The PDK used here is IHP SG13G2 with a modified .lib file: the timing, capacitance and power values were changed, while the .lef, .gds and wire RC files are unchanged. All results below are for the modified .lib, and differ from what the original PDK gives.

### config.mk
export PLATFORM = ihp-sg13g2
export DESIGN_NAME = ulut_array
export DESIGN_NICKNAME = d
export VERILOG_FILES = /design/src/rtl/ulut_array.sv
export SDC_FILE = /design/constraint.sdc
export NUM_CORES = 1
export LEC_CHECK = 0
export ABC_AREA = 0
export BUFFER_PORTS_ARGS = -buffer_cell sg13g2_buf_2
export CELL_PAD_IN_SITES_DETAIL_PLACEMENT = 0
export CELL_PAD_IN_SITES_GLOBAL_PLACEMENT = 1
export CORE_ASPECT_RATIO = 1.75
export CORE_MARGIN = 20
export CORE_UTILIZATION = 45
export CTS_CLUSTER_SIZE = 7
export DETAILED_ROUTE_END_ITERATION = 8
export LIB_FILES = /design/modified/sg13g2_stdcell_typ_1p20V_25C.lib
export PLACE_DENSITY = 0.8
export SLEW_MARGIN = 10
export SYNTH_ARGS = -nofsm -noshare
export SYNTH_HDL_FRONTEND = slang
export SYNTH_SLANG_ARGS = --single-unit
### constraint.sdc
create_clock -name clk -period 1.6 [get_ports clk]
set_input_delay 0.32 -clock clk [delete_from_list [all_inputs] [get_ports clk]]
set_output_delay 0.32 -clock clk [all_outputs]
set_load 0.005 [all_outputs]
### src/rtl/ulut_array.sv
// ulut_array: NCH independent K-input LUT channels with a runtime-loaded
// configuration and an output mismatch counter for gate characterisation.
// Configuration words stream into a shadow chain over a valid/ready
// handshake and are committed to the active tables in a single edge.
// Each channel can drive its output combinationally or through a one-cycle
// pipeline register.

module ulut_array #(
    parameter int K   = 4,   // inputs per LUT channel
    parameter int NCH = 6,   // number of LUT channels
    parameter int CW  = 8,   // configuration word width
    parameter int ECW = 16   // error counter width
) (
    input  logic               clk,
    input  logic               rst_n,
    input  logic [NCH*K-1:0]   in,
    output logic [NCH-1:0]     out,
    input  logic               cfg_start,
    input  logic               cfg_valid,
    output logic               cfg_ready,
    input  logic [CW-1:0]      cfg_data,
    output logic               cfg_busy,
    output logic               cfg_done,
    input  logic               chk_en,
    input  logic               chk_clr,
    input  logic [NCH-1:0]     exp,
    output logic [ECW-1:0]     err_cnt
);

    // Per-channel slice: 2^K table bits followed by one regsel bit.
    localparam int TW   = 1 << K;
    localparam int SW   = TW + 1;
    localparam int CB   = NCH * SW;
    localparam int NW   = (CB + CW - 1) / CW;
    localparam int SHW  = NW * CW;
    localparam int CNTW = (NW > 1) ? $clog2(NW) : 1;

    typedef enum logic [1:0] {
        IDLE,
        LOAD,
        COMMIT
    } state_t;

    state_t            state;
    logic [CNTW-1:0]   word_cnt;
    logic [SHW-1:0]    shadow;
    logic [CB-1:0]     active;
    logic [NCH-1:0]    lut;
    logic [NCH-1:0]    regsel;
    logic [NCH-1:0]    pipe;
    logic              handshake;

    // A word moves only while loading; start in the same cycle wins.
    assign handshake = cfg_valid && cfg_ready && !cfg_start;

    // Load/commit controller with registered handshake and status outputs.
    // NOTE: sequential state is updated with non-blocking assignments so every
    // register samples the pre-edge values, independent of statement order.
    // NOTE: shadow and active are plain registers (not RAM), and a reset must
    // leave an all-zero configuration, so they sit on the async reset too.
    always_ff @(posedge clk or negedge rst_n) begin
        if (!rst_n) begin
            state     <= IDLE;
            word_cnt  <= '0;
            shadow    <= '0;
            active    <= '0;
            cfg_ready <= 1'b0;
            cfg_busy  <= 1'b0;
            cfg_done  <= 1'b0;
        end else begin
            cfg_done <= 1'b0;
            case (state)
                IDLE: begin
                    if (cfg_start) begin
                        state     <= LOAD;
                        word_cnt  <= '0;
                        cfg_ready <= 1'b1;
                        cfg_busy  <= 1'b1;
                    end
                end
                LOAD: begin
                    if (cfg_start) begin
                        word_cnt <= '0;
                    end else if (handshake) begin
                        shadow <= SHW'({cfg_data, shadow} >> CW);
                        if (word_cnt == CNTW'(NW - 1)) begin
                            state     <= COMMIT;
                            word_cnt  <= '0;
                            cfg_ready <= 1'b0;
                        end else begin
                            word_cnt <= word_cnt + CNTW'(1);
                        end
                    end
                end
                COMMIT: begin
                    active   <= shadow[CB-1:0];
                    cfg_done <= 1'b1;
                    cfg_busy <= 1'b0;
                    state    <= IDLE;
                end
                default: begin
                    state     <= IDLE;
                    cfg_ready <= 1'b0;
                    cfg_busy  <= 1'b0;
                end
            endcase
        end
    end

    // Table lookup and regsel extraction for every channel.
    always_comb begin
        logic [TW-1:0] tbl;
        // NOTE: every always_comb output gets a default first so no path
        // through the block can leave a value held, which would infer a latch.
        lut    = '0;
        regsel = '0;
        tbl    = '0;
        for (int c = 0; c < NCH; c++) begin
            tbl       = active[c*SW +: TW];
            lut[c]    = tbl[in[c*K +: K]];
            regsel[c] = active[c*SW + TW];
        end
    end

    // Free-running output pipeline, so toggling regsel never needs a refill.
    always_ff @(posedge clk or negedge rst_n) begin
        if (!rst_n) begin
            pipe <= '0;
        end else begin
            pipe <= lut;
        end
    end

    assign out = (regsel & pipe) | (~regsel & lut);

    // Saturating mismatch counter against the out value visible this cycle.
    always_ff @(posedge clk or negedge rst_n) begin
        if (!rst_n) begin
            err_cnt <= '0;
        end else if (chk_clr) begin
            err_cnt <= '0;
        end else if (chk_en && (out != exp) && (err_cnt != '1)) begin
            err_cnt <= err_cnt + ECW'(1);
        end
    end

endmodule
### ihp-sg13g2_excerpts/config.mk
# Excerpt of ihp-sg13g2/config.mk
# The design's config.mk overrides what is set with ?=.
export DONT_USE_CELLS += \
sg13g2_lgcp_1 \
sg13g2_sighold \
sg13g2_slgcp_1 \
sg13g2_dfrbp_2
export IO_PLACER_V ?= Metal2
export IO_PLACER_H ?= Metal3
export MIN_ROUTING_LAYER    ?= Metal2
export MAX_ROUTING_LAYER    ?= Metal5
### ihp-sg13g2_excerpts/tech.lef
# Excerpt of ihp-sg13g2/lef/sg13g2_tech.lef
LAYER Metal1
  TYPE ROUTING ;
  DIRECTION HORIZONTAL ;
  PITCH 0.42 ;
  WIDTH 0.16 ;
END Metal1
LAYER Metal2
  TYPE ROUTING ;
  DIRECTION VERTICAL ;
  PITCH 0.48 ;
  WIDTH 0.20 ;
END Metal2
LAYER Metal3
  TYPE ROUTING ;
  DIRECTION HORIZONTAL ;
  PITCH 0.42 ;
  WIDTH 0.20 ;
END Metal3
LAYER Metal4
  TYPE ROUTING ;
  DIRECTION VERTICAL ;
  PITCH 0.48 ;
  WIDTH 0.20 ;
END Metal4
LAYER Metal5
  TYPE ROUTING ;
  DIRECTION HORIZONTAL ;
  PITCH 0.42 ;
  WIDTH 0.20 ;
END Metal5
# Excerpt of ihp-sg13g2/lef/sg13g2_stdcell.lef
SITE CoreSite
  CLASS CORE ;
  SIZE 0.48 BY 3.78 ;
END CoreSite
### ihp-sg13g2_excerpts/setRC.tcl
# Excerpt of ihp-sg13g2/setRC.tcl
# Resistance in kohm and capacitance in pF, per um of wire. Final timing uses extracted values instead.
set_layer_rc -layer Metal2 -resistance 2.53519E-03 -capacitance 1.69121E-04
set_layer_rc -layer Metal3 -resistance 1.54329E-03 -capacitance 1.82832E-04
set_layer_rc -layer Metal4 -resistance 6.31424E-04 -capacitance 1.66454E-04
set_layer_rc -layer Metal5 -resistance 6.84051E-04 -capacitance 8.57431E-05
set_wire_rc -signal -resistance 2.07259E-03 -capacitance 1.73072E-04
set_wire_rc -clock -resistance 2.48603E-03 -capacitance 1.44812E-04
### ihp-sg13g2_excerpts/modified/cells.lib
/* modified .lib (not the original values) */
/* Excerpt of the modified library that the flow read. Cells: for some kinds of gate, the type with
   the most total area after synthesis (run 1). It also covers part of the worst setup path after
   layout (run 1). Delay tables are given for some arcs of that path, cut to the rows and columns
   near its slews and loads. Where several tables fit an arc's edges, the slowest sets its delay;
   tables that set no delay on this path are left out. The other tables are samples, cut to their
   first index points. Other cells, attributes and tables are omitted. */
/* /design/modified/sg13g2_stdcell_typ_1p20V_25C.lib (modified) */
library (sg13g2_stdcell_typ_1p20V_25C) {
  delay_model : table_lookup;
  capacitive_load_unit (1,pf);
  leakage_power_unit : "1pW";
  time_unit : "1ns";
  voltage_unit : "1V";
  input_threshold_pct_fall : 50;
  input_threshold_pct_rise : 50;
  nom_voltage : 1.2;
  output_threshold_pct_fall : 50;
  output_threshold_pct_rise : 50;
  slew_lower_threshold_pct_fall : 20;
  slew_lower_threshold_pct_rise : 20;
  slew_upper_threshold_pct_fall : 80;
  slew_upper_threshold_pct_rise : 80;
  power_lut_template (POWER_7x7ds1) {
    variable_1 : input_transition_time;
    variable_2 : total_output_net_capacitance;
  }
  lu_table_template (TIMING_DELAY_7x7ds1) {
    variable_1 : input_net_transition;
    variable_2 : total_output_net_capacitance;
  }
  power_lut_template (passive_POWER_7x1ds1) {
    variable_1 : input_transition_time;
  }
  cell (sg13g2_a21oi_1) {
    area : 9.072;
    cell_leakage_power : 171.716;
    pin (Y) {
      direction : "output";
      function : "!((A1*A2)+B1)";
      timing () {
        related_pin : "A1";
        timing_sense : negative_unate;
        timing_type : combinational;
        cell_rise (TIMING_DELAY_7x7ds1) {
          index_1 ("0.0186, 0.0966, 0.174");
          index_2 ("0.001, 0.0234");
          values ( \
            "0.0661434, 0.251971", \
            "0.102433, 0.297738", \
            "0.122299, 0.336217" \
          );
        }
      }
    }
    pin (A1) {
      direction : "input";
      capacitance : 0.00229058;
    }
    pin (A2) {
      direction : "input";
      capacitance : 0.00231761;
    }
    pin (B1) {
      direction : "input";
      capacitance : 0.0021875;
    }
  }
  cell (sg13g2_and4_1) {
    area : 14.5152;
    cell_leakage_power : 281.032;
    pin (X) {
      direction : "output";
      function : "(A*B*C*D)";
      timing () {
        related_pin : "A";
        timing_sense : positive_unate;
        timing_type : combinational;
        cell_rise (TIMING_DELAY_7x7ds1) {
          index_1 ("0.0186, 0.0966, 0.174");
          index_2 ("0.001, 0.0234, 0.039");
          values ( \
            "0.108094, 0.186817, 0.230107", \
            "0.136667, 0.216042, 0.259255", \
            "0.160004, 0.24025, 0.283751" \
          );
        }
      }
    }
    pin (A) {
      direction : "input";
      capacitance : 0.00187212;
    }
    pin (B) {
      direction : "input";
      capacitance : 0.00197167;
    }
    pin (C) {
      direction : "input";
      capacitance : 0.00196804;
    }
    pin (D) {
      direction : "input";
      capacitance : 0.00197433;
    }
  }
  cell (sg13g2_buf_1) {
    area : 7.2576;
    cell_leakage_power : 143.412;
    pin (X) {
      direction : "output";
      function : "A";
      internal_power () {
        related_pin : "A";
        rise_power (POWER_7x7ds1) {
          index_1 ("0.0186, 0.0966");
          index_2 ("0.001, 0.0234, 0.039");
          values ( \
            "0.00577156, 0.00618566, 0.00617503", \
            "0.00549748, 0.0058369, 0.00591447" \
          );
        }
      }
    }
    pin (A) {
      direction : "input";
      capacitance : 0.00201442;
    }
  }
  cell (sg13g2_buf_2) {
    area : 9.072;
    pin (X) {
      direction : "output";
      function : "A";
      timing () {
        related_pin : "A";
        timing_sense : positive_unate;
        timing_type : combinational;
        cell_fall (TIMING_DELAY_7x7ds1) {
          index_1 ("0.0186, 0.0966");
          index_2 ("0.001, 0.0468");
          values ( \
            "0.0622687, 0.125019", \
            "0.0992753, 0.163352" \
          );
        }
      }
    }
    pin (A) {
      direction : "input";
      capacitance : 0.00233114;
    }
  }
  cell (sg13g2_buf_4) {
    area : 14.5152;
    pin (X) {
      direction : "output";
      function : "A";
      timing () {
        related_pin : "A";
        timing_sense : positive_unate;
        timing_type : combinational;
        cell_rise (TIMING_DELAY_7x7ds1) {
          index_1 ("0.0186, 0.0966");
          index_2 ("0.001, 0.0936, 0.156");
          values ( \
            "0.07228, 0.149401, 0.194304", \
            "0.114813, 0.193141, 0.23781" \
          );
        }
      }
    }
    pin (A) {
      direction : "input";
      capacitance : 0.00329491;
    }
  }
  cell (sg13g2_buf_8) {
    area : 23.5872;
    pin (X) {
      direction : "output";
      function : "A";
      timing () {
        related_pin : "A";
        timing_sense : positive_unate;
        timing_type : combinational;
        cell_fall (TIMING_DELAY_7x7ds1) {
          index_1 ("0.0186, 0.0966");
          index_2 ("0.001, 0.1872");
          values ( \
            "0.0643016, 0.131156", \
            "0.102202, 0.17029" \
          );
        }
      }
    }
    pin (A) {
      direction : "input";
      capacitance : 0.00762354;
    }
  }
  cell (sg13g2_dfrbpq_1) {
    area : 48.9888;
    cell_leakage_power : 832.141;
    pin (Q) {
      direction : "output";
      function : "IQ";
      timing () {
        related_pin : "CLK";
        timing_sense : non_unate;
        timing_type : rising_edge;
        cell_rise (TIMING_DELAY_7x7ds1) {
          index_1 ("0.0186, 0.0966, 0.174");
          index_2 ("0.001, 0.0234");
          values ( \
            "0.132865, 0.188323", \
            "0.164801, 0.220747", \
            "0.186619, 0.242462" \
          );
        }
      }
    }
    pin (CLK) {
      direction : "input";
      capacitance : 0.00271429;
      internal_power () {
        rise_power (passive_POWER_7x1ds1) {
          index_1 ("0.0186, 0.0966, 0.174");
          values ( \
            "0.0128143, 0.0123662, 0.0123968" \
          );
        }
      }
    }
    pin (D) {
      direction : "input";
      capacitance : 0.00139123;
    }
    pin (RESET_B) {
      direction : "input";
      capacitance : 0.00498493;
    }
    ff (IQ,IQN) {
      clear : "RESET_B'";
      clocked_on : "CLK";
      next_state : "D";
    }
  }
  cell (sg13g2_inv_1) {
    area : 5.4432;
    cell_leakage_power : 76.8639;
    pin (Y) {
      direction : "output";
      function : "!(A)";
      timing () {
        related_pin : "A";
        timing_sense : negative_unate;
        timing_type : combinational;
        cell_rise (TIMING_DELAY_7x7ds1) {
          index_1 ("0.0186, 0.0966");
          index_2 ("0.001, 0.0234, 0.039");
          values ( \
            "0.027968, 0.11546, 0.174266", \
            "0.0541734, 0.173235, 0.234385" \
          );
        }
      }
    }
    pin (A) {
      direction : "input";
      capacitance : 0.00240866;
    }
  }
  cell (sg13g2_mux2_1) {
    area : 18.144;
    cell_leakage_power : 490.215;
    pin (X) {
      direction : "output";
      function : "(!S*A0)+(S*A1)";
      timing () {
        related_pin : "A0";
        timing_sense : positive_unate;
        timing_type : combinational;
        cell_fall (TIMING_DELAY_7x7ds1) {
          index_1 ("0.0186, 0.0966");
          index_2 ("0.001, 0.0234, 0.039");
          values ( \
            "0.112735, 0.199075, 0.242548", \
            "0.149388, 0.236993, 0.280683" \
          );
        }
      }
      timing () {
        related_pin : "A1";
        timing_sense : positive_unate;
        timing_type : combinational;
        cell_fall (TIMING_DELAY_7x7ds1) {
          index_1 ("0.0186, 0.0966, 0.174");
          index_2 ("0.001, 0.0234");
          values ( \
            "0.112512, 0.199251", \
            "0.149263, 0.237147", \
            "0.177131, 0.26748" \
          );
        }
      }
      internal_power () {
        related_pin : "S";
        rise_power (POWER_7x7ds1) {
          index_1 ("0.0186, 0.0966, 0.174");
          index_2 ("0.001, 0.0234");
          values ( \
            "0.0143413, 0.0149426", \
            "0.014197, 0.0147678", \
            "0.0141477, 0.0146067" \
          );
        }
      }
    }
    pin (A0) {
      direction : "input";
      capacitance : 0.0030308;
    }
    pin (A1) {
      direction : "input";
      capacitance : 0.00314422;
    }
    pin (S) {
      direction : "input";
      capacitance : 0.00550484;
    }
  }
  cell (sg13g2_mux4_1) {
    area : 38.1024;
    pin (X) {
      direction : "output";
      function : "(A0*(!S0*!S1))+(A1*(S0*!S1))+(A2*(!S0*S1))+(A3*(S0*S1))";
      timing () {
        related_pin : "S0";
        timing_sense : negative_unate;
        timing_type : combinational;
        when : "(A2 * !A3 * S1)";
        cell_fall (TIMING_DELAY_7x7ds1) {
          index_1 ("0.0186, 0.0966");
          index_2 ("0.001, 0.0234");
          values ( \
            "0.226009, 0.319904", \
            "0.271936, 0.365668" \
          );
        }
      }
    }
    pin (A0) {
      direction : "input";
      capacitance : 0.00303282;
    }
    pin (A1) {
      direction : "input";
      capacitance : 0.00300812;
    }
    pin (A2) {
      direction : "input";
      capacitance : 0.00303134;
    }
    pin (A3) {
      direction : "input";
      capacitance : 0.00309866;
    }
    pin (S0) {
      direction : "input";
      capacitance : 0.00899117;
    }
    pin (S1) {
      direction : "input";
      capacitance : 0.00546967;
    }
  }
  cell (sg13g2_nand2_1) {
    area : 7.2576;
    cell_leakage_power : 127.556;
    pin (Y) {
      direction : "output";
      function : "!(A*B)";
      timing () {
        related_pin : "A";
        timing_sense : negative_unate;
        timing_type : combinational;
        cell_rise (TIMING_DELAY_7x7ds1) {
          index_1 ("0.0186, 0.0966, 0.174");
          index_2 ("0.001, 0.0234");
          values ( \
            "0.020219, 0.0773057", \
            "0.038898, 0.115267", \
            "0.0482196, 0.145344" \
          );
        }
      }
    }
    pin (A) {
      direction : "input";
      capacitance : 0.00279935;
    }
    pin (B) {
      direction : "input";
      capacitance : 0.00288878;
    }
  }
  cell (sg13g2_nor2_1) {
    area : 7.2576;
    cell_leakage_power : 99.5082;
    pin (Y) {
      direction : "output";
      function : "!(A+B)";
      timing () {
        related_pin : "A";
        timing_sense : negative_unate;
        timing_type : combinational;
        cell_rise (TIMING_DELAY_7x7ds1) {
          index_1 ("0.0186, 0.0966");
          index_2 ("0.001, 0.0234, 0.039");
          values ( \
            "0.030622, 0.126229, 0.191768", \
            "0.0478957, 0.148949, 0.214708" \
          );
        }
      }
    }
    pin (A) {
      direction : "input";
      capacitance : 0.00301027;
    }
    pin (B) {
      direction : "input";
      capacitance : 0.00288987;
    }
  }
  cell (sg13g2_o21ai_1) {
    area : 9.072;
    cell_leakage_power : 167.165;
    pin (Y) {
      direction : "output";
      function : "!((A1+A2)*B1)";
      timing () {
        related_pin : "A1";
        timing_sense : negative_unate;
        timing_type : combinational;
        cell_rise (TIMING_DELAY_7x7ds1) {
          index_1 ("0.0186, 0.0966, 0.174");
          index_2 ("0.001, 0.0234, 0.039");
          values ( \
            "0.0561469, 0.187847, 0.278027", \
            "0.0800926, 0.215067, 0.305484", \
            "0.0956626, 0.238363, 0.329111" \
          );
        }
      }
    }
    pin (A1) {
      direction : "input";
      capacitance : 0.00357384;
    }
    pin (A2) {
      direction : "input";
      capacitance : 0.00354104;
    }
    pin (B1) {
      direction : "input";
      capacitance : 0.00340221;
    }
  }
  cell (sg13g2_or3_1) {
    area : 12.7008;
    cell_leakage_power : 214.584;
    pin (X) {
      direction : "output";
      function : "(A+B+C)";
      timing () {
        related_pin : "A";
        timing_sense : positive_unate;
        timing_type : combinational;
        cell_rise (TIMING_DELAY_7x7ds1) {
          index_1 ("0.0186, 0.0966");
          index_2 ("0.001, 0.0234");
          values ( \
            "0.0484173, 0.0991478", \
            "0.0790815, 0.130108" \
          );
        }
      }
    }
    pin (A) {
      direction : "input";
      capacitance : 0.00204944;
    }
    pin (B) {
      direction : "input";
      capacitance : 0.00199683;
    }
    pin (C) {
      direction : "input";
      capacitance : 0.00189843;
    }
  }
  cell (sg13g2_xor2_1) {
    area : 14.5152;
    cell_leakage_power : 219.932;
    pin (X) {
      direction : "output";
      function : "(A^B)";
      timing () {
        related_pin : "A";
        timing_sense : non_unate;
        timing_type : combinational;
        cell_rise (TIMING_DELAY_7x7ds1) {
          index_1 ("0.0186, 0.0966");
          index_2 ("0.001, 0.0234, 0.039");
          values ( \
            "0.0475682, 0.15444, 0.227637", \
            "0.0707451, 0.181251, 0.254686" \
          );
        }
      }
    }
    pin (A) {
      direction : "input";
      capacitance : 0.00471112;
    }
    pin (B) {
      direction : "input";
      capacitance : 0.0042112;
    }
  }
}
# results with the modified .lib
# Cells and area after synthesis (run 1), for the excerpt's cell types
[synth_cell_usage]
columns = ["lib_cell", "count", "total_area_um2"]
rows = [
  ["dfrbpq_1", 237, 11610.3],
  ["mux2_1", 261, 4735.6],
  ["mux4_1", 20, 762.0],
  ["buf_1", 32, 232.2],
  ["nor2_1", 31, 225.0],
  ["buf_8", 9, 212.3],
  ["nand2_1", 20, 145.2],
  ["o21ai_1", 16, 145.2],
  ["inv_1", 18, 98.0],
  ["buf_2", 9, 81.6],
  ["xor2_1", 5, 72.6],
  ["a21oi_1", 6, 54.4],
  ["and4_1", 3, 43.5],
  ["buf_4", 2, 29.0],
  ["or3_1", 2, 25.4],
  ["types not in the excerpt (19)", 80, 923.4],
  ["all cells", 751, 19395.8],
]

# Worst setup path after layout (run 1), arc by arc
# With extracted wires. A load is pins plus wire; the timer also models wire resistance, so a delay can differ from the table's value at that load.
[layout_launch]
path_kind = "in2reg"
port_arrival_ns = 0.3200
[layout_path_arcs]
columns = ["lib_cell", "pins", "edges", "input_wire_delay_ns", "in_slew_ns", "fanout", "load_cap_pF", "cell_delay_ns"]
rows = [
  ["buf_4", "A -> X", "rise -> rise", 0.0001, 0.0001, 3, 0.0388, 0.0930],
  ["mux4_1", "S0 -> X", "rise -> fall", 0.0007, 0.0539, 1, 0.0112, 0.2896],
  ["mux2_1", "A1 -> X", "fall -> fall", 0.0002, 0.0725, 2, 0.0048, 0.1527],
  ["buf_1", "A -> X", "fall -> fall", 0.0000, 0.0468, 1, 0.0038, 0.0729],
  ["mux2_1", "A0 -> X", "fall -> fall", 0.0000, 0.0232, 2, 0.0102, 0.1505],
  ["buf_1", "A -> X", "fall -> fall", 0.0002, 0.0636, 1, 0.0069, 0.0881],
  ["buf_1", "A -> X", "fall -> fall", 0.0001, 0.0324, 1, 0.0053, 0.0706],
  ["buf_2", "A -> X", "fall -> fall", 0.0001, 0.0270, 1, 0.0128, 0.0823],
  ["buf_8", "A -> X", "fall -> fall", 0.0002, 0.0325, 1, 0.0095, 0.0741],
  ["buf_1", "A -> X", "fall -> fall", 0.0002, 0.0201, 1, 0.0029, 0.0591],
  ["buf_1", "A -> X", "fall -> fall", 0.0000, 0.0198, 1, 0.0027, 0.0585],
  ["buf_1", "A -> X", "fall -> fall", 0.0000, 0.0193, 1, 0.0056, 0.0657],
  ["buf_1", "A -> X", "fall -> fall", 0.0000, 0.0274, 1, 0.0063, 0.0710],
  ["buf_1", "A -> X", "fall -> fall", 0.0001, 0.0297, 1, 0.0061, 0.0714],
  ["buf_1", "A -> X", "fall -> fall", 0.0001, 0.0292, 1, 0.0042, 0.0662],
  ["buf_1", "A -> X", "fall -> fall", 0.0000, 0.0236, 1, 0.0027, 0.0601],
  ["buf_1", "A -> X", "fall -> fall", 0.0000, 0.0194, 1, 0.0040, 0.0615],
  ["buf_1", "A -> X", "fall -> fall", 0.0000, 0.0228, 1, 0.0027, 0.0597],
]
[layout_path_end]
t_arrival_ns = 1.9692
required_ns = 1.7981
setup_slack_ns = -0.1711

# results with the modified .lib
==> results.txt, run 1 <==
required time of the critical path - 1.80 ns
total power density per cell area - 770 nW/um2
kind of critical path - input pin to register
H-tree levels - 3
cell family with most CP delay - buffers and inverters
first-pass GRT wire length - 50300 um
FMAX - 0.565 GHz
worst vdd ir - 6.97 mV
RR Endpoint - pipe[4]$_DFF_PN0_
Die Span Y - 315 um
Num CTS Buffers - 43
Starting Density - 0.462
Synth cell types - 34
register area share after synthesis - 0.599
max incr delay on CP - 0.29 ns
reg-to-reg setup timing slack - -0.16 ns
CP Launch Type - input pin
CTS sink count - 237
dominant cells by area after synthesis - dfrbpq_1, mux2_1, mux4_1
CP startpoint - in[16]
final slew viol count - 0
Max Root-Sink Buffers - 3
Critical Path Sink Type - register
setup repair after global routing missed its margin - true
maximum fanout along the worst path - 3
Clk pwr share - 0.323
WHS Path Cells - 3
vias in the first global route - 6987
hpwl dp - 24300 um
logic gate share of total power - 0.064
initial antenna violation count - 0
Gate Count Post-Synth - 751
Leakage - 2820 nW
drt pass-1 iters - 4
Via-to-Cell Ratio - 6.25
Hold Path Sink - state[0]$_DFFE_PN0P_
synth-to-layout area growth - 20.8%
Most used DFF post-synth - dfrbpq_1
pins over their fanout limit - 0
register share of total power - 0.614
worst slew pin tran - 0.288 ns
Metal2 wire length - 19800 um
status - complete, but fails checks
warnings from Yosys - 1
grt ovf - 0
Initial DRC Count - 230
Clock Skews - 0.00673 ns
fin area - 23400 um2
number of setup violations in the final report - 7
CP most frequent cell - buf_1
IO Count - 69
final net count - 1061
Slowest cell on crit path - mux4_1
Max-slew headroom - 0.885
Seq cells post-synth - 237
total routed wirelength - 32500 um
worst path arrival time - 1.97 ns
clk root buf - buf_8
final hold vios - 0
Die X - 197 um
Synth area leader - dfrbpq_1
Placed Instance Area - 20700 um2
Buffers & Inverters on Critical Path - 15
fraction of layout cells with a size suffix above 1 - 0.189
clock slew at reported path FFs - 0.02 ns
CP cell instances - buf_4 -> mux4_1 -> mux2_1 -> buf_1 -> mux2_1 -> buf_1 -> buf_1 -> buf_2 -> buf_8 -> buf_1 -> buf_1 -> buf_1 -> buf_1 -> buf_1 -> buf_1 -> buf_1 -> buf_1 -> buf_1
pin count of the biggest net entering global routing - 9
post-layout min period - 1.77 ns
final worst slack - -0.171 ns
Metal4 routed WL - 877 um
Max Cap Viol - 0
Hold Path Class - input pin to register
share of the synthesized area in the top cell type - 0.599
NetSw - 2.55 mW
Total GRT Usage - 0.0708
RR Startpoint - active[81]$_DFFE_PN0P_
CTS tree - built
fin crit share - 1.11
Antenna Cells - 0
Core Area - 42000 um2
Syn Nets - 795
Wirelength per Cell - 31.8 um
worst skew pair latency - 0.29 ns
failing checks - negative setup slack
post-route ant nets - 0
Post-Syn Area - 19400 um2
DIE AREA - 62000 um2
row cnt - 71
R2R depth - 17
DRC - 0
Syn Area/Cell - 25.8 um2
pre-CTS setup slack - -0.543 ns
Min-Delay Startpoint - cfg_start
internal power - 15.5 mW
Taps Inserted - 0
I/O Buffers - 68
Metal3 WL - 11900 um
cts hold-fix bufs - 0
vias - 6386
Placer Congestion - 0.479
switching share of power - 0.141
[cells by family after synthesis]
logic type | synth area share
flops | 0.599
compound gates | 0.0125
buf+inv | 0.0364
xor+xnor | 0.00374
mux | 0.283
simple gates | 0.0653
[cell usage in the layout, fill, tap and decap left out, types with 2 or more instances in the layout]
master and n:
mux2_1 258, dfrbpq_1 224, buf_1 166, buf_2 87
buf_16 43, nor2_1 30, buf_8 23, mux4_1 20
nand2_1 20, inv_1 19, nor2b_1 16, o21ai_1 16
dfrbpq_2 13, nand2b_1 10, nand4_1 9, nand3_1 7
nor4_2 7, nand3b_1 6, xor2_1 5, nor3_2 5
a21oi_1 4, a22oi_1 4, buf_4 4, mux2_2 3
and4_1 3, and3_1 3, and2_1 3, or3_1 2
a21oi_2 2, nor2_2 2, nor3_1 2
[area by class of cell]
| class | count | area [um2] |
|---|---|---|
| Clock buffer | 49 | 2030 |
| Multi-Input combinational cell | 442 | 7140 |
| Inverter | 19 | 105 |
| Timing Repair Buffer | 274 | 2520 |
| Sequential cell | 237 | 11600 |
| Fill cell | 2063 | 18600 |
| Clock inverter | 1 | 5.44 |
[metal layers]
| metal | global-route usage | share of wire |
|---|---|---|
| Metal4 | 0 | 0.027 |
| Metal2 | 0.204 | 0.61 |
| Metal3 | 0.0921 | 0.36 |
| Metal5 | 0 | 0 |
[state kept, by name, summed over array words and instances (netlist names)]
signal,cells
active,102
shadow,104
cfg_done,1
err_cnt,16
cfg_ready,1
pipe,6
word_cnt,4
cfg_busy,1
state,2
[synth_stat cells, types with 10 or more instances]
master    count
nor2b_1      16
nand2b_1     10
nand2_1      20
dfrbpq_1    237
o21ai_1      16
buf_1        32
mux4_1       20
mux2_1      261
inv_1        18
nor2_1       31
[what timing repair did]
action / in CTS / in global routing
setup buffers: 51 / 7
setup endpoints to repair: 22 / 24
cloned: 0 / 0
pin swaps: 3 / 18
resized for setup: 25 / 22
[through the flow]
step                      setup TNS, ns   util  cells  hold slack, ns  power, mW
after CTS                        -0.388  0.554   1019           0.189       18.1
after global placement            -8.25  0.493    918           0.245       12.3
after global routing              -2.25  0.558   1022           0.182       18.5
after floorplan                 -0.0358      -    751           0.231       11.8
final                            -0.482  0.558   1022           0.217       18.0
after detailed placement          -8.34  0.493    918           0.248       12.3
[power by group through the flow]
stage	Clock, mW	Combinational [mW]	Sequential (mW)
final	5.82	1.15	11.1
after CTS	5.86	1.15	11.1
after detailed placement	0	1.13	11.2
after global routing	6.07	1.23	11.2
after global placement	0	1.11	11.2
after floorplan	0	0.915	10.9
[worst min-delay path, delay by kind of cell]
kind | cells | cell delay [ns]
compound gates | 1 | 0.06
simple gates | 1 | 0.02
buf+inv | 1 | 0.07
[worst max path at each step]
stage          cells after the start                      to  slack (ns)
2_1_floorplan                      9  err_cnt[6]$_DFFE_PN0P_      -0.006
3_3_place_gp                      10  err_cnt[0]$_DFFE_PN0P_       -0.55
3_5_place_dp                      10  err_cnt[0]$_DFFE_PN0P_       -0.54
4_1_cts                            6                  out[0]        -0.1
5_1_grt                            7                  out[4]       -0.22
6_report                          18       pipe[4]$_DFF_PN0_       -0.17
Note: power is estimated with default switching activity, not from simulation.
==> run 2, diff against run 1 <==
- MAX_ROUTING_LAYER: unset -> Metal4
- clock period: 1.6 -> 1.5 ns (I/O delays scaled with it)
# results with the modified .lib
==> results.txt, run 2 (synthesis results as in run 1) <==
kind of critical path - input pin to primary output
I/O Buffers - 68 (unchanged)
NetSw - 2.69 mW (+5.7%)
CP most frequent cell - mux2_1
register share of total power - 0.612 (-0.002)
switching share of power - 0.140 (-0.00138)
worst slew pin tran - 0.291 ns (+0.00287 ns)
Metal2 wire length - 19700 um (-0.42%)
Critical Path Sink Type - primary output
CP cell instances - buf_8 -> buf_8 -> mux4_1 -> mux2_1 -> buf_1 -> mux2_1 -> mux2_1 -> buf_2
H-tree levels - 3 (unchanged)
setup repair after global routing missed its margin - true
Leakage - 2760 nW (-2.1%)
Buffers & Inverters on Critical Path - 4 (-11)
cts hold-fix bufs - 0 (unchanged)
Via-to-Cell Ratio - 6.22 (-0.52%)
status - complete, but fails checks
vias in the first global route - 6972 (-0.21%)
IO Count - 69 (unchanged)
cell family with most CP delay - multiplexers
Num CTS Buffers - 43 (unchanged)
clock slew at reported path FFs - 0.02 ns (about the same)
total chip power - 19.3 mW (+6.8%)
vias - 6409 (+0.36%)
Max Cap Viol - 0 (unchanged)
total routed wirelength - 32500 um (-0.27%)
Reg with most FFs - shadow
internal power - 16.6 mW (+6.9%)
pins over their fanout limit - 0 (unchanged)
row cnt - 71 (unchanged)
fin util - 0.566 (+0.00812)
Largest regs - shadow x104, active x102, err_cnt x16
Core Area - 42000 um2 (unchanged)
synth-to-layout area growth - 22.5%
Clk pwr share - 0.322 (about the same)
worst path arrival time - 1.36 ns (-0.61 ns)
DIE AREA - 62000 um2 (unchanged)
Max Root-Sink Buffers - 3 (unchanged)
fin crit share - 1.11
number of setup violations in the final report - 20 (+13)
failing checks - negative setup slack
post-layout min period - 1.66 ns
Antenna Cells - 0 (unchanged)
pin count of the biggest net entering global routing - 9 (unchanged)
logic gate share of total power - 0.066 (+0.002)
total power density per cell area - 810 nW/um2 (+5.2%)
post-route ant nets - 0 (unchanged)
required time of the critical path - 1.20 ns (-0.60 ns)
DRC - 0 (unchanged)
final slew viol count - 0 (unchanged)
CTS tree - built
commonest non-fill, non-tap cells in the layout - mux2_1, dfrbpq_1, buf_1
commonest non-fill, non-tap cell in the layout - mux2_1
Wirelength per Cell - 31.5 um (-1.1%)
initial antenna violation count - 0 (unchanged)
CP Launch Type - input pin
Placer Congestion - 0.597 (+24%)
Total GRT Usage - 0.0970 (+0.0262)
clk root buf - buf_8
Slowest cell on crit path - mux4_1
FMAX - 0.602 GHz
drt pass-1 iters - 4 (unchanged)
Clock Skews - 0.00732 ns (+0.000593 ns)
final net count - 1070 (+0.85%)
max incr delay on CP - 0.25 ns (-0.04 ns)
Die Span Y - 315 um (unchanged)
first-pass GRT wire length - 49800 um (-0.96%)
Metal4 routed WL - 720 um (-18%)
grt ovf - 0 (unchanged)
worst skew pair latency - 0.29 ns (about the same)
Starting Density - 0.462 (unchanged)
final worst slack - -0.161 ns (+0.00992 ns)
Max-slew headroom - 0.884 (-0.00114)
Die X - 197 um (unchanged)
Initial DRC Count - 257 (+12%)
maximum fanout along the worst path - 4 (+1)
Hold Path Class - input pin to register
worst vdd ir - 9.33 mV (+34%)
fraction of layout cells with a size suffix above 1 - 0.216 (+0.0274)
max reg flops - 104 (unchanged)
final hold vios - 0 (unchanged)
Metal3 WL - 12000 um (+1.3%)
hpwl dp - 24100 um (-0.68%)
CTS sink count - 237 (unchanged)
Taps Inserted - 0 (unchanged)
[run 2: changes by cell type in the layout (fill, tap and decap cells not counted)]
cell and delta:
dfrbpq_1 -12, buf_1 -8, a21oi_2 +1, a21oi_1 -1, buf_8 +15, buf_2 +2, dfrbpq_2 +12
[run 2: timing repair]
| item | 4_1_cts | 5_1_grt |
|---|---|---|
| pin swaps | 16 | 7 |
| setup endpoints to repair | 22 | 23 |
| resized for setup | 42 | 12 |
| setup buffers | 40 | 13 |
[run 2: worst register-to-register path: stages, from the launching register on]
cell	delay, ns
dfrbpq_1	0.15
mux4_1	0.23
mux2_1	0.16
buf_1	0.09
mux2_1	0.20
nand4_1	0.13
nor4_2	0.12
buf_8	0.12
buf_16	0.08
nor4_2	0.03
mux2_1	0.15
[run 2: area by class of cell]
class | instances | area, um2
Sequential cell | 237 | 11700
Inverter | 19 | 105
Fill cell | 2086 | 18200
Clock buffer | 49 | 2030
Timing Repair Buffer | 283 | 2830
Clock inverter | 1 | 5.44
Multi-Input combinational cell | 442 | 7140
[run 2: layer usage]
layer   vias up  GRT usage  part of all wire
Metal5        -          -                 0
Metal1     3473          -                 -
Metal2     2867      0.203              0.61
Metal4        0          0             0.022
Metal3       69     0.0898              0.37
[run 2: worst paths after layout]
check / from / to / slack, ns / cells past startpoint
max: in[16] / out[4] / -0.16 / 8
min reg2reg: shadow[33]$_DFFE_PN0P_ / active[33]$_DFFE_PN0P_ / 0.25 / 2
max in group asynchronous: rst_n / active[96]$_DFFE_PN0P_ / 0.44 / 5
max reg2reg: active[100]$_DFFE_PN0P_ / err_cnt[6]$_DFFE_PN0P_ / -0.05 / 10
min in group asynchronous: rst_n / active[41]$_DFFE_PN0P_ / 0.30 / 1
min: chk_clr / err_cnt[15]$_DFFE_PN0P_ / 0.19 / 2
[run 2: metrics by stage]
step	setup slack (ns)	std cells	cell area, um2	setup TNS, ns	hold slack, ns
finish	-0.161	1031	23800	-1.14	0.193
global route	-0.249	1031	23800	-2.93	0.166
CTS	-0.172	1030	23700	-1.66	0.153
detailed placement	-0.498	943	21200	-7.70	0.247
global placement	-0.476	942	21200	-7.07	0.246
floorplan	-0.0863	751	19500	-1.01	0.231
[run 2: power by group through the flow]
stage / Clock [mW] / Sequential (mW) / Combinational (mW)
after floorplan: 0 / 11.6 / 0.976
after global placement: 0 / 11.9 / 1.23
after detailed placement: 0 / 11.9 / 1.25
after CTS: 6.26 / 11.8 / 1.28
after global routing: 6.49 / 11.9 / 1.36
final: 6.19 / 11.8 / 1.28
==> run 3, diff against run 2 <==
- RECOVER_POWER: unset -> 100
- SETUP_SLACK_MARGIN: unset -> 0.05
# results with the modified .lib
==> results.txt, run 3 (synthesis results as in run 1) <==
worst slew pin tran - 0.274 ns (-0.0173 ns)
kind of critical path - input pin to primary output
worst path arrival time - 1.36 ns (about the same)
Critical Path Sink Type - primary output
Leakage - 2790 nW (+1.0%)
vias - 6429 (+0.31%)
RR Startpoint - active[88]$_DFFE_PN0P_
Max Cap Viol - 0 (unchanged)
final worst slack - -0.159 ns (+0.00172 ns)
final slew viol count - 0 (unchanged)
first-pass GRT wire length - 49800 um (unchanged)
Via-to-Cell Ratio - 6.25 (+0.60%)
max reg flops - 104 (unchanged)
commonest non-fill, non-tap cells in the layout - mux2_1, dfrbpq_1, buf_1
pins over their fanout limit - 0 (unchanged)
Largest regs - shadow x104, active x102, err_cnt x16
IO Count - 69 (unchanged)
hpwl dp - 24100 um (unchanged)
Placed Instance Area - 21200 um2 (unchanged)
CP Launch Type - input pin
final net count - 1067 (-0.28%)
Starting Density - 0.462 (unchanged)
Metal4 routed WL - 253 um (-65%)
post-route insts no fill - 1028 (-0.29%)
total routed wirelength - 32500 um (about the same)
post-layout min period - 1.66 ns (-0.00172 ns)
CTS sink count - 237 (unchanged)
grt ovf - 0 (unchanged)
Die Span Y - 315 um (unchanged)
fin util - 0.556 (-0.00950)
Antenna Cells - 0 (unchanged)
maximum fanout along the worst path - 4 (unchanged)
fraction of layout cells with a size suffix above 1 - 0.162 (-0.0538)
Core Area - 42000 um2 (unchanged)
Placed Cells incl. Taps - 943 (unchanged)
fillers - 2136 (+2.4%)
Taps Inserted - 0 (unchanged)
commonest non-fill, non-tap cell in the layout - mux2_1
status - complete, but fails checks
failing checks - negative setup slack
DRC - 0 (unchanged)
Max Root-Sink Buffers - 3 (unchanged)
Num CTS Buffers - 43 (unchanged)
final hold vios - 0 (unchanged)
Total GRT Usage - 0.0970 (unchanged)
clk root buf - buf_8
reg-to-reg setup timing slack - -0.10 ns (-0.05 ns)
synth-to-layout area growth - 20.5%
total power density per cell area - 822 nW/um2 (+1.4%)
initial antenna violation count - 0 (unchanged)
total negative setup slack - -1.88 ns (-0.734 ns)
Max-slew headroom - 0.891 (+0.00689)
Die X - 197 um (unchanged)
post-route ant nets - 0 (unchanged)
Wirelength per Cell - 31.6 um (+0.38%)
number of setup violations in the final report - 22 (+10%)
Reg with most FFs - shadow
Min-Delay Startpoint - chk_clr
fin crit share - 1.11 (-0.00115)
drt pass-1 iters - 4 (unchanged)
cts hold-fix bufs - 0 (unchanged)
setup repair after global routing missed its margin - true
total chip power - 19.2 mW (-0.26%)
Hold Path Class - input pin to register
Clock Skews - 0.00785 ns (+0.000526 ns)
worst skew pair latency - 0.30 ns (about the same)
FMAX - 0.603 GHz (+0.10%)
clock slew at reported path FFs - 0.02 ns (about the same)
fin area - 23400 um2 (-1.7%)
Initial DRC Count - 247 (-3.9%)
hold slack - 0.187 ns (-0.00642 ns)
Metal2 wire length - 20200 um (+2.4%)
row cnt - 71 (unchanged)
worst vdd ir - 8.42 mV (-9.7%)
vias in the first global route - 6972 (unchanged)
pin count of the biggest net entering global routing - 9 (unchanged)
pre-CTS setup slack - -0.498 ns (unchanged)
required time of the critical path - 1.20 ns (about the same)
Metal3 WL - 12000 um (+0.17%)
I/O Buffers - 68 (unchanged)
Placer Congestion - 0.597 (unchanged)
DIE AREA - 62000 um2 (unchanged)
H-tree levels - 3 (unchanged)
CP startpoint - in[16]
CTS tree - built
## run 3: routing by layer
layer	up-vias	track usage	share of wire
Metal5	-	-	0
Metal4	0	0	0.0078
Metal3	50	0.0898	0.37
Metal2	2914	0.203	0.62
Metal1	3465	-	-
## run 3: path summary, 6_finish.rpt
path                                      endpoint  cells past startpoint
max                                         out[4]                      8
min reg2reg                 active[33]$_DFFE_PN0P_                      2
min                        err_cnt[15]$_DFFE_PN0P_                      2
min in group asynchronous   active[41]$_DFFE_PN0P_                      1
max reg2reg                 err_cnt[6]$_DFFE_PN0P_                     10
max in group asynchronous   active[96]$_DFFE_PN0P_                      5
## run 3: timing repair
item / CTS / global route
setup buffers: 40 / 8
pin swaps: 17 / 4
resized for setup: 42 / 11
endpoints found under the setup margin: 22 / 23
## run 3: critical path, cell delays in order
cell and delay, ns:
buf_8 0.07, buf_8 0.07, mux4_1 0.25, mux2_1 0.16, buf_1 0.08, mux2_1 0.14, mux2_1 0.18, buf_2 0.11
## run 3: layout make-up
class / instances / area, um2 / area share
sequential: 237 / 11700 / 0.499
clock inverter: 1 / 5.44 / 0.000233
timing repair buffer: 280 / 2440 / 0.104
clock buffer: 49 / 2030 / 0.0867
multi-input combinational: 442 / 7140 / 0.306
inverter: 19 / 105 / 0.00450
## run 3: power by group
group	switching, mW	total [mW]	internal, mW
sequential	0.511	11.8	11.3
combinational	0.323	1.23	0.904
clock	1.86	6.20	4.34
